--- config.mk ---
export PLATFORM = ihp-sg13g2
export DESIGN_NAME = alu_seq_ctrl_flat
export DESIGN_NICKNAME = d
export VERILOG_FILES = /design/src/rtl/alu_seq_ctrl_if.sv /design/src/rtl/alu_seq_ctrl.sv /design/src/flat_wrapper.sv
export SDC_FILE = /design/constraint.sdc
export NUM_CORES = 1
export LEC_CHECK = 0
export ABC_AREA = 1
export BUFFER_PORTS_ARGS = -buffer_cell sg13g2_buf_2
export CAP_MARGIN = 10
export CORE_MARGIN = 22
export CORE_UTILIZATION = 47
export DETAILED_ROUTE_END_ITERATION = 10
export PLACE_DENSITY = 0.83
export SYNTH_ARGS = -nofsm -noshare
export SYNTH_HDL_FRONTEND = slang
export SYNTH_SLANG_ARGS = --single-unit
--- constraint.sdc ---
create_clock -name clk -period 1.5 [get_ports clk]
set_clock_uncertainty 0.2 [all_clocks]
set_input_delay 0.3 -clock clk [delete_from_list [all_inputs] [get_ports clk]]
set_output_delay 0.3 -clock clk [all_outputs]
set_load 0.02 [all_outputs]
--- src/rtl/alu_seq_ctrl_if.sv ---
// Bundle of the request, unit and response signals around the ALU sequencing controller.
// Both handshakes (req, rsp) transfer on a rising clk edge where valid && ready; valid holds until then.
interface alu_seq_ctrl_if;
  logic         req_valid;
  logic         req_ready;
  logic [3:0]   req_dtype;
  logic [4:0]   req_operator;
  logic [15:0]  req_src1;
  logic [15:0]  req_src2;
  logic [15:0]  unit_src1;
  logic [15:0]  unit_src2;
  logic [5:0]   unit_start;
  logic [5:0]   unit_done;
  logic [191:0] unit_res;
  logic         rsp_valid;
  logic         rsp_ready;
  logic [31:0]  rsp_res;
  logic [1:0]   rsp_err;

  modport slave (
    input  req_valid, req_dtype, req_operator, req_src1, req_src2,
    output req_ready,
    output unit_src1, unit_src2, unit_start,
    input  unit_done, unit_res,
    output rsp_valid, rsp_res, rsp_err,
    input  rsp_ready
  );

  modport master (
    output req_valid, req_dtype, req_operator, req_src1, req_src2,
    input  req_ready,
    input  unit_src1, unit_src2, unit_start,
    output unit_done, unit_res,
    input  rsp_valid, rsp_res, rsp_err,
    output rsp_ready
  );
endinterface

--- src/rtl/alu_seq_ctrl.sv ---
// Sequences one parsed calculator request through the selected arithmetic unit,
// with a done timeout, and hands a registered result/error to the response path.
module alu_seq_ctrl #(
  parameter int TIMEOUT_CYCLES = 64,
  parameter int CNT_W          = 7
) (
  input  logic               clk,
  input  logic               n_rst,
  alu_seq_ctrl_if.slave      bus,
  output logic               busy,
  output logic [1:0]         dbg_state
);

  typedef enum logic [1:0] {
    S_IDLE  = 2'd0,
    S_ISSUE = 2'd1,
    S_WAIT  = 2'd2,
    S_RESP  = 2'd3
  } state_e;

  localparam logic [CNT_W-1:0] CNT_LAST = CNT_W'(TIMEOUT_CYCLES - 1);

  state_e            state_q, state_d;
  logic [5:0]        sel_q, sel_d;
  logic [15:0]       src1_q, src1_d;
  logic [15:0]       src2_q, src2_d;
  logic [31:0]       res_q, res_d;
  logic [1:0]        err_q, err_d;
  logic [CNT_W-1:0]  cnt_q, cnt_d;

  logic [5:0]        dec_sel;
  logic              dec_illegal;
  logic              dec_div;
  logic [31:0]       sel_res;
  logic              sel_done;

  always_comb begin
    dec_sel = 6'b000000;
    if (bus.req_dtype == 4'd1 || bus.req_dtype == 4'd2) begin
      case (bus.req_operator)
        5'd1:    dec_sel = 6'b000001;
        5'd2:    dec_sel = 6'b000010;
        5'd3:    dec_sel = (bus.req_dtype == 4'd1) ? 6'b000100 : 6'b010000;
        5'd4:    dec_sel = (bus.req_dtype == 4'd1) ? 6'b001000 : 6'b100000;
        default: dec_sel = 6'b000000;
      endcase
    end
    dec_illegal = (dec_sel == 6'b000000);
    dec_div     = dec_sel[3] | dec_sel[5];
  end

  // sel_q is one-hot, so an OR of the masked slices is the result mux.
  always_comb begin
    sel_res = 32'd0;
    for (int i = 0; i < 6; i++) begin
      if (sel_q[i]) sel_res = sel_res | bus.unit_res[32*i +: 32];
    end
    sel_done = |(bus.unit_done & sel_q);
  end

  always_comb begin
    state_d = state_q;
    sel_d   = sel_q;
    src1_d  = src1_q;
    src2_d  = src2_q;
    res_d   = res_q;
    err_d   = err_q;
    cnt_d   = cnt_q;
    case (state_q)
      S_IDLE: begin
        if (bus.req_valid) begin
          src1_d = bus.req_src1;
          src2_d = bus.req_src2;
          sel_d  = dec_sel;
          if (dec_illegal) begin
            err_d   = 2'b01;
            res_d   = 32'd0;
            state_d = S_RESP;
          end else if (dec_div && bus.req_src2 == 16'd0) begin
            err_d   = 2'b10;
            res_d   = 32'd0;
            state_d = S_RESP;
          end else begin
            state_d = S_ISSUE;
          end
        end
      end
      S_ISSUE: begin
        cnt_d   = '0;
        state_d = S_WAIT;
      end
      S_WAIT: begin
        // Done is checked first so it wins over a simultaneous timeout.
        if (sel_done) begin
          res_d   = sel_res;
          err_d   = 2'b00;
          state_d = S_RESP;
        end else if (cnt_q == CNT_LAST) begin
          res_d   = 32'd0;
          err_d   = 2'b11;
          state_d = S_RESP;
        end else begin
          cnt_d = cnt_q + 1'b1;
        end
      end
      S_RESP: begin
        if (bus.rsp_ready) state_d = S_IDLE;
      end
      default: state_d = S_IDLE;
    endcase
  end

  always_ff @(posedge clk or negedge n_rst) begin
    if (!n_rst) begin
      state_q <= S_IDLE;
      sel_q   <= '0;
      src1_q  <= '0;
      src2_q  <= '0;
      res_q   <= '0;
      err_q   <= '0;
      cnt_q   <= '0;
    end else begin
      state_q <= state_d;
      sel_q   <= sel_d;
      src1_q  <= src1_d;
      src2_q  <= src2_d;
      res_q   <= res_d;
      err_q   <= err_d;
      cnt_q   <= cnt_d;
    end
  end

  // Start is decoded from the state so it falls with the asynchronous reset.
  assign bus.unit_start = (state_q == S_ISSUE) ? sel_q : 6'b000000;
  assign bus.req_ready  = (state_q == S_IDLE);
  assign bus.rsp_valid  = (state_q == S_RESP);
  assign bus.unit_src1  = src1_q;
  assign bus.unit_src2  = src2_q;
  assign bus.rsp_res    = res_q;
  assign bus.rsp_err    = err_q;
  assign busy           = (state_q != S_IDLE);
  assign dbg_state      = state_q;

endmodule

--- src/flat_wrapper.sv ---
// flat-port wrapper written by rule: the top's interface ports become plain ports
module alu_seq_ctrl_flat 
#(
  parameter int TIMEOUT_CYCLES = 64,
  parameter int CNT_W          = 7
)
  (clk, n_rst, busy, dbg_state, bus_req_valid, bus_req_dtype, bus_req_operator, bus_req_src1, bus_req_src2, bus_req_ready, bus_unit_src1, bus_unit_src2, bus_unit_start, bus_unit_done, bus_unit_res, bus_rsp_valid, bus_rsp_res, bus_rsp_err, bus_rsp_ready);
  alu_seq_ctrl_if bus_i ();
  input  logic clk;
  input  logic n_rst;
  output logic busy;
  output logic [1:0] dbg_state;
  input wire logic [$bits(bus_i.req_valid)-1:0] bus_req_valid;
  input wire logic [$bits(bus_i.req_dtype)-1:0] bus_req_dtype;
  input wire logic [$bits(bus_i.req_operator)-1:0] bus_req_operator;
  input wire logic [$bits(bus_i.req_src1)-1:0] bus_req_src1;
  input wire logic [$bits(bus_i.req_src2)-1:0] bus_req_src2;
  output wire logic [$bits(bus_i.req_ready)-1:0] bus_req_ready;
  output wire logic [$bits(bus_i.unit_src1)-1:0] bus_unit_src1;
  output wire logic [$bits(bus_i.unit_src2)-1:0] bus_unit_src2;
  output wire logic [$bits(bus_i.unit_start)-1:0] bus_unit_start;
  input wire logic [$bits(bus_i.unit_done)-1:0] bus_unit_done;
  input wire logic [$bits(bus_i.unit_res)-1:0] bus_unit_res;
  output wire logic [$bits(bus_i.rsp_valid)-1:0] bus_rsp_valid;
  output wire logic [$bits(bus_i.rsp_res)-1:0] bus_rsp_res;
  output wire logic [$bits(bus_i.rsp_err)-1:0] bus_rsp_err;
  input wire logic [$bits(bus_i.rsp_ready)-1:0] bus_rsp_ready;
  assign bus_i.req_valid = bus_req_valid;
  assign bus_i.req_dtype = bus_req_dtype;
  assign bus_i.req_operator = bus_req_operator;
  assign bus_i.req_src1 = bus_req_src1;
  assign bus_i.req_src2 = bus_req_src2;
  assign bus_req_ready = bus_i.req_ready;
  assign bus_unit_src1 = bus_i.unit_src1;
  assign bus_unit_src2 = bus_i.unit_src2;
  assign bus_unit_start = bus_i.unit_start;
  assign bus_i.unit_done = bus_unit_done;
  assign bus_i.unit_res = bus_unit_res;
  assign bus_rsp_valid = bus_i.rsp_valid;
  assign bus_rsp_res = bus_i.rsp_res;
  assign bus_rsp_err = bus_i.rsp_err;
  assign bus_i.rsp_ready = bus_rsp_ready;
  alu_seq_ctrl #(.TIMEOUT_CYCLES(TIMEOUT_CYCLES), .CNT_W(CNT_W)) u_core (.clk(clk), .n_rst(n_rst), .bus(bus_i), .busy(busy), .dbg_state(dbg_state));
endmodule
==> impl_metrics.env, run 1 <==
export IMPL_die_width_um=183
export IMPL_fp_coreArea_sq_um=18800
export IMPL_initial_utilization_pct=48.1
export IMPL_synth_xor_area_share_pct=0
export IMPL_floorplan_io_pins=320
export IMPL_synth_top_area_cell="sg13g2_dfrbpq_1"
export IMPL_peakVddDrop_v=0.0167
export IMPL_hold_depth=3
export IMPL_cts_buffers_inserted=17
export IMPL_final_instance_count_excl_fill=1049
export IMPL_grt_metal3_usage_pct=20.1
export IMPL_hp_class="in -> reg"
export IMPL_antenna_found_initial=0
export IMPL_maximum_clock_rate_ghz=0.699
export IMPL_placed_cells_incl_taps=979
export IMPL_synthesis_area_sq_um=9050
export IMPL_worstSetupEndpointType="primary output"
export IMPL_design_final_nets=1279
export IMPL_drtAntennaViolNets=0
export IMPL_grt_util_all_layers_pct=12.1
export IMPL_post_detailed_route_wirelength_per_cell_um=29.4
export IMPL_tritoncts_clock_tree="built"
export IMPL_ys_ff_latch=81
export IMPL_cellPowerDensity_nw_per_um2=726
export IMPL_required_ns=1.00
export IMPL_cts_max_path_buffers=2
export IMPL_hold_violations=0
export IMPL_clock_root_buffer="sg13g2_buf_4"
export IMPL_gp_congestion=0.655
export IMPL_worstReg2RegStart="u_core.cnt_q[0]"
export IMPL_cts_sinks=81
export IMPL_synth_top_area_share_pct=43.9
export IMPL_grt_util_metal4_pct=0.582
export IMPL_synth_simple_gate_area_share_pct=31.6
export IMPL_synth_nets=851
export IMPL_synth_cells=608
export IMPL_depth_of_the_worst_register_to_register_path=11
export IMPL_num_rows=36
export IMPL_worstSetupPathType="reg -> out"
export IMPL_violations="max-fanout violations"
export IMPL_worst_slew_pin_transition_ns=0.234
export IMPL_dr_first_iter_drc_count=370
export IMPL_r2r_setup_slack_ns=0.10
export IMPL_timing_final_max_slew_violations=0
export IMPL_post_route_drc_count=0
export IMPL_areaGrowthSynthToFinish_pct=48.1
export IMPL_total_design_power_w=0.00973
export IMPL_run_status="finished with violations"
export IMPL_grt_util_metal2_pct=28.5
export IMPL_grt_first_pass_wirelength_mm=44.0
export IMPL_final_common_cell="sg13g2_buf_2"
export IMPL_die_area_sq_um=33400
export IMPL_num_vias=5726
export IMPL_n_antenna_cell=0
export IMPL_grt_busiest_layer="Metal2"
export IMPL_synth_comb_area_leader="simple AND/OR/NAND/NOR gates"
export IMPL_critical_path_at_ns=0.93
export IMPL_yosys_warnings=1
export IMPL_drv_fanout=1
export IMPL_vias_in_the_first_global_route=5730
export IMPL_drt_pre_antenna_iters=4
export IMPL_crit_path_start_kind="flop"
export IMPL_number_of_filler_cells_placed_in_the_layout=913
export IMPL_setup_repair_after_global_routing_missed_its_margin="no"
export IMPL_taps=0
export IMPL_wirelength_routed_mm=30.8
export IMPL_die_height_um=183
export IMPL_synthesis_area_per_instance_sq_um=14.9
export IMPL_grt_start_max_net_pins=17
export IMPL_synthTopCellsByArea="sg13g2_dfrbpq_1 44%, sg13g2_nand2_1 13%, sg13g2_mux2_1 6.4%"
export IMPL_routed_via_density=5.46
export IMPL_critical_path_startpoint="u_core.dbg_state[0]"
export IMPL_cts_htree_levels=4
export IMPL_synth_sequential_area_ratio_pct=43.9
export IMPL_fin_crit_period_ns=1.43
export IMPL_final_min_period_over_clock_period_pct=95.4
export IMPL_grt_overflow_total=0
export IMPL_netlist_cell_type_count=26
export IMPL_clock_latency_ns=0.33
export IMPL_max_cap_violations=0
export IMPL_p_leak_nw=445
export IMPL_min_delay_worst_endpoint="u_core.dbg_state[1]"
export IMPL_final_setup_violation_count=0
export IMPL_path_max_fanout=6
export IMPL_max_slew_margin_pct=90.7
export IMPL_muxShareOfSynthArea_pct=6.42
export IMPL_buffer_ports_inserted=319
export IMPL_synth_main_ff_cell="sg13g2_dfrbpq_1"
export IMPL_clock_slew_seen_by_the_registers_of_the_worst_setup_and_hold_paths_ns=0.04
export IMPL_hpwlAfterDp_mm=25.6
export IMPL_layout_cells_most_common_list="333 x sg13g2_buf_2, 168 x sg13g2_nand2_1, 74 x sg13g2_dfrbpq_1"
export IMPL_worstHoldStart="bus_req_valid"
export IMPL_synth_compound_area_share_pct=10.5
export IMPL_drive_above_1_share_pct=43.9
export IMPL_regToRegEndpoint="u_core.bus.rsp_res[14]"
[cell families after synthesis]
| family | count (synthesis) |
|---|---|
| buf+inv | 77 |
| simple gates | 333 |
| compound gates | 85 |
| mux | 32 |
| flops | 81 |
[per-stage QoR]
| stage | setup WS [ns] | utilization (%) | TNS, ns | hold WS [ns] | cell area (sq um) |
|---|---|---|---|---|---|
| 2_1_floorplan | 0.116 | - | 0 | 0.0665 | 9050 |
| 3_3_place_gp | 0.00130 | 65.2 | 0 | 0.0764 | 12300 |
| 3_5_place_dp | -0.0507 | 65.2 | -0.844 | 0.0791 | 12300 |
| 4_1_cts | 0.00168 | 70.9 | 0 | 0.00895 | 13300 |
| 5_1_grt | 0.000231 | 71.2 | 0 | 0.0214 | 13400 |
| 6_report | 0.0685 | 71.2 | 0 | 0.0231 | 13400 |
[critical path: stages (launching register included)]
cell and delay, ns:
sg13g2_dfrbpq_2 0.19, sg13g2_inv_2 0.04, sg13g2_nor2_2 0.11, sg13g2_inv_4 0.07, sg13g2_nor2_1 0.07, sg13g2_buf_2 0.11
[flip-flops by register name, summed over array words and instances (netlist names)]
register              flops
u_core.cnt_q              7
u_core.sel_q              6
u_core.bus.rsp_err        2
u_core.bus.rsp_res       32
u_core.dbg_state          2
u_core.bus.unit_src1     16
u_core.bus.unit_src2     16
[layout make-up]
cell class / count / area (sq um) / share of cell area [%]
clock buffer: 17 / 392 / 2.92
sequential: 81 / 3980 / 29.7
inverter: 43 / 256 / 1.91
multi-input combinational: 450 / 4410 / 32.9
clock inverter: 15 / 81.6 / 0.609
timing repair buffer: 443 / 4280 / 32.0
[routing by layer]
metal | routed length, um | part of all wire (%)
Metal2 | 14800 | 48
Metal3 | 14700 | 48
Metal4 | 1300 | 4.2
Metal5 | 0 | 0
[worst max path at each step]
stage                          endpoint  slack (ns)  cells past startpoint
6_report              bus_unit_start[1]        0.07                      5
5_1_grt               bus_unit_start[3]      0.0002                      5
4_1_cts               bus_unit_start[4]       0.002                      5
3_5_place_dp     u_core.bus.rsp_res[14]       -0.05                     13
3_3_place_gp     u_core.bus.rsp_res[14]       0.001                     13
2_1_floorplan  u_core.bus.unit_src1[12]        0.12                      6
[cell usage after synthesis, types with 6 or more instances]
cell	instances
sg13g2_nand2_1	168
sg13g2_dfrbpq_1	81
sg13g2_nand2_2	51
sg13g2_nand3_1	40
sg13g2_inv_1	39
sg13g2_nor2_1	34
sg13g2_a221oi_1	32
sg13g2_mux2_1	32
sg13g2_a21oi_1	29
sg13g2_o21ai_1	22
sg13g2_buf_1	19
sg13g2_nand2b_2	16
sg13g2_nor2_2	8
sg13g2_nand2b_1	7
sg13g2_buf_2	6
[power by group]
group	total, W	switching [W]	internal [W]
Combinational	0.00386	0.00212	0.00174
Clock	0.00144	0.000609	0.000834
Sequential	0.00443	0.000333	0.00409
[what timing repair did]
item	4_1_cts	5_1_grt
hold buffers	34	0
resized for setup	16	9
setup endpoints to repair	6	9
setup buffers	1	5
pin swaps	0	3
hold endpoints to repair	36	0
Note: power is estimated with default switching activity, not from simulation.
==> run 2: changes to the inputs <==
--- a/config.mk
+++ b/config.mk
@@ -11,6 +11,8 @@
 export CORE_MARGIN = 22
 export CORE_UTILIZATION = 47
 export DETAILED_ROUTE_END_ITERATION = 10
+export GPL_ROUTABILITY_DRIVEN = 0
+export GPL_TIMING_DRIVEN = 0
 export PLACE_DENSITY = 0.83
 export SYNTH_ARGS = -nofsm -noshare
 export SYNTH_HDL_FRONTEND = slang
==> impl_metrics.env, run 2 (synthesis results as in run 1) <==
export IMPL_n_antenna_cell=0
export IMPL_drive_above_1_share_pct=46.2
export IMPL_p_leak_nw=419
export IMPL_num_vias=6082
export IMPL_final_min_period_over_clock_period_pct=103
export IMPL_wirelength_routed_mm=34.0
export IMPL_fin_crit_period_ns=1.55
export IMPL_cts_max_path_buffers=2
export IMPL_clock_latency_ns=0.33
export IMPL_tritoncts_clock_tree="built"
export IMPL_clock_root_buffer="sg13g2_buf_4"
export IMPL_maximum_clock_rate_ghz=0.647
export IMPL_initial_utilization_pct=48.1
export IMPL_die_area_sq_um=33400
export IMPL_cellPowerDensity_nw_per_um2=756
export IMPL_max_slew_margin_pct=89.1
export IMPL_run_status="finished with violations"
export IMPL_critical_path_at_ns=1.56
export IMPL_max_cap_violations=0
export IMPL_detailroute_wirelength_metal3_mm=15.9
export IMPL_cts_sinks=81
export IMPL_taps=0
export IMPL_fp_coreArea_sq_um=18800
export IMPL_route_metal4_wl_mm=2.06
export IMPL_worstSetupPathType="reg -> reg"
export IMPL_crit_path_start_kind="flop"
export IMPL_post_detailed_route_wirelength_per_cell_um=31.9
export IMPL_final_hold_worst_slack_ns=0.0219
export IMPL_areaGrowthSynthToFinish_pct=56.7
export IMPL_vias_in_the_first_global_route=5970
export IMPL_cts_buffers_inserted=17
export IMPL_drtAntennaViolNets=0
export IMPL_grt_first_pass_wirelength_mm=47.0
export IMPL_routed_via_density=5.71
export IMPL_worstSetupEndpointType="flop"
export IMPL_drv_fanout=1
export IMPL_drt_pre_antenna_iters=4
export IMPL_design_final_nets=1295
export IMPL_grt_overflow_total=0
export IMPL_buffer_ports_inserted=319
export IMPL_worst_slew_pin_transition_ns=0.273
export IMPL_floorplan_io_pins=320
export IMPL_peakVddDrop_v=0.0176
export IMPL_num_rows=36
export IMPL_post_route_drc_count=0
export IMPL_timing_final_max_slew_violations=0
export IMPL_required_ns=1.51
export IMPL_finish_utilization_pct=75.4
export IMPL_violations="max-fanout violations, negative setup slack"
export IMPL_wl_metal2_mm=16.0
export IMPL_final_setup_violation_count=1
export IMPL_path_max_fanout=2
export IMPL_hp_class="in -> reg"
export IMPL_placed_cell_area_sq_um=12300
export IMPL_layout_cells_most_common_list="336 x sg13g2_buf_2, 161 x sg13g2_nand2_1, 76 x sg13g2_dfrbpq_1"
export IMPL_cts_htree_levels=4
export IMPL_hpwlAfterDp_mm=27.2
export IMPL_final_common_cell="sg13g2_buf_2"
export IMPL_die_height_um=183
export IMPL_dr_first_iter_drc_count=442
export IMPL_largest_register_ff_count=32
export IMPL_antenna_found_initial=0
export IMPL_setup_repair_after_global_routing_missed_its_margin="yes"
export IMPL_hold_violations=0
export IMPL_die_width_um=183
export IMPL_postLayoutCellArea_sq_um=14200
export IMPL_grt_util_all_layers_pct=13.1
export IMPL_grt_start_max_net_pins=17
export IMPL_clock_slew_seen_by_the_registers_of_the_worst_setup_and_hold_paths_ns=0.04
export IMPL_worst_slack_ns=-0.0464
==> run 2: area by class of cell <==
cell class / instances / area [sq um]
inverters: 43 / 259
plain buffers: 32 / 553
fillers: 845 / 4640
repair buffers: 427 / 4450
clock inverters: 15 / 81.6
multi-input cells: 450 / 4470
flip-flops and latches: 81 / 3980
clock buffers: 17 / 392
==> run 2: report_power, final <==
part           internal (W)  switching (W)
Clock              0.000833       0.000602
Sequential          0.00409       0.000339
Combinational       0.00241        0.00243
==> run 2: worst max-delay path, stage by stage, from the launching register on <==
cell	delay, ns
sg13g2_dfrbpq_1	0.19
sg13g2_buf_8	0.08
sg13g2_buf_8	0.07
sg13g2_nand2_2	0.03
sg13g2_nand2_2	0.04
sg13g2_nor2_2	0.08
sg13g2_nand3_1	0.13
sg13g2_buf_1	0.11
sg13g2_buf_1	0.07
sg13g2_buf_1	0.07
sg13g2_buf_1	0.06
sg13g2_buf_1	0.06
sg13g2_buf_1	0.07
sg13g2_o21ai_1	0.06
sg13g2_nand2_2	0.08
sg13g2_nand2_2	0.03
==> run 2: worst paths after layout <==
kind / slack [ns] / start / to / cells after the start
worst max register to register: -0.05 / u_core.sel_q[4] / u_core.bus.rsp_err[1] / 15
worst min register to register: 0.09 / u_core.bus.rsp_res[7] / u_core.bus.rsp_res[7] / 2
min in group asynchronous: 0.26 / n_rst / u_core.bus.unit_src1[9] / 3
max in group asynchronous: 0.12 / n_rst / u_core.bus.rsp_err[1] / 6
worst max-delay path: -0.05 / u_core.sel_q[4] / u_core.bus.rsp_err[1] / 15
worst min-delay path: 0.02 / bus_req_valid / u_core.dbg_state[1] / 3
==> run 2: through the flow <==
stage               power [W]  TNS, ns  setup slack [ns]  std cells
floorplan             0.00674        0             0.116        608
global placement      0.00814   -20.53            -0.258        927
detailed placement    0.00836   -14.32            -0.437        970
CTS                    0.0103   -0.110           -0.0742       1053
global route           0.0112    -1.15            -0.132       1065
finish                 0.0107  -0.0464           -0.0464       1065
==> run 2: what timing repair did <==
item,in CTS,in global routing
gates cloned,0,0
setup buffers,17,15
gates resized for setup,60,52
hold buffers,34,1
hold endpoints to repair,34,1
setup endpoints to repair,43,76
pin swaps,3,11
==> run 2: layer usage <==
metal	up-vias	global-route usage, %
Metal4	2	0.812
Metal3	274	21.7
Metal2	2826	30.7
Metal5	-	0
Metal1	2980	-
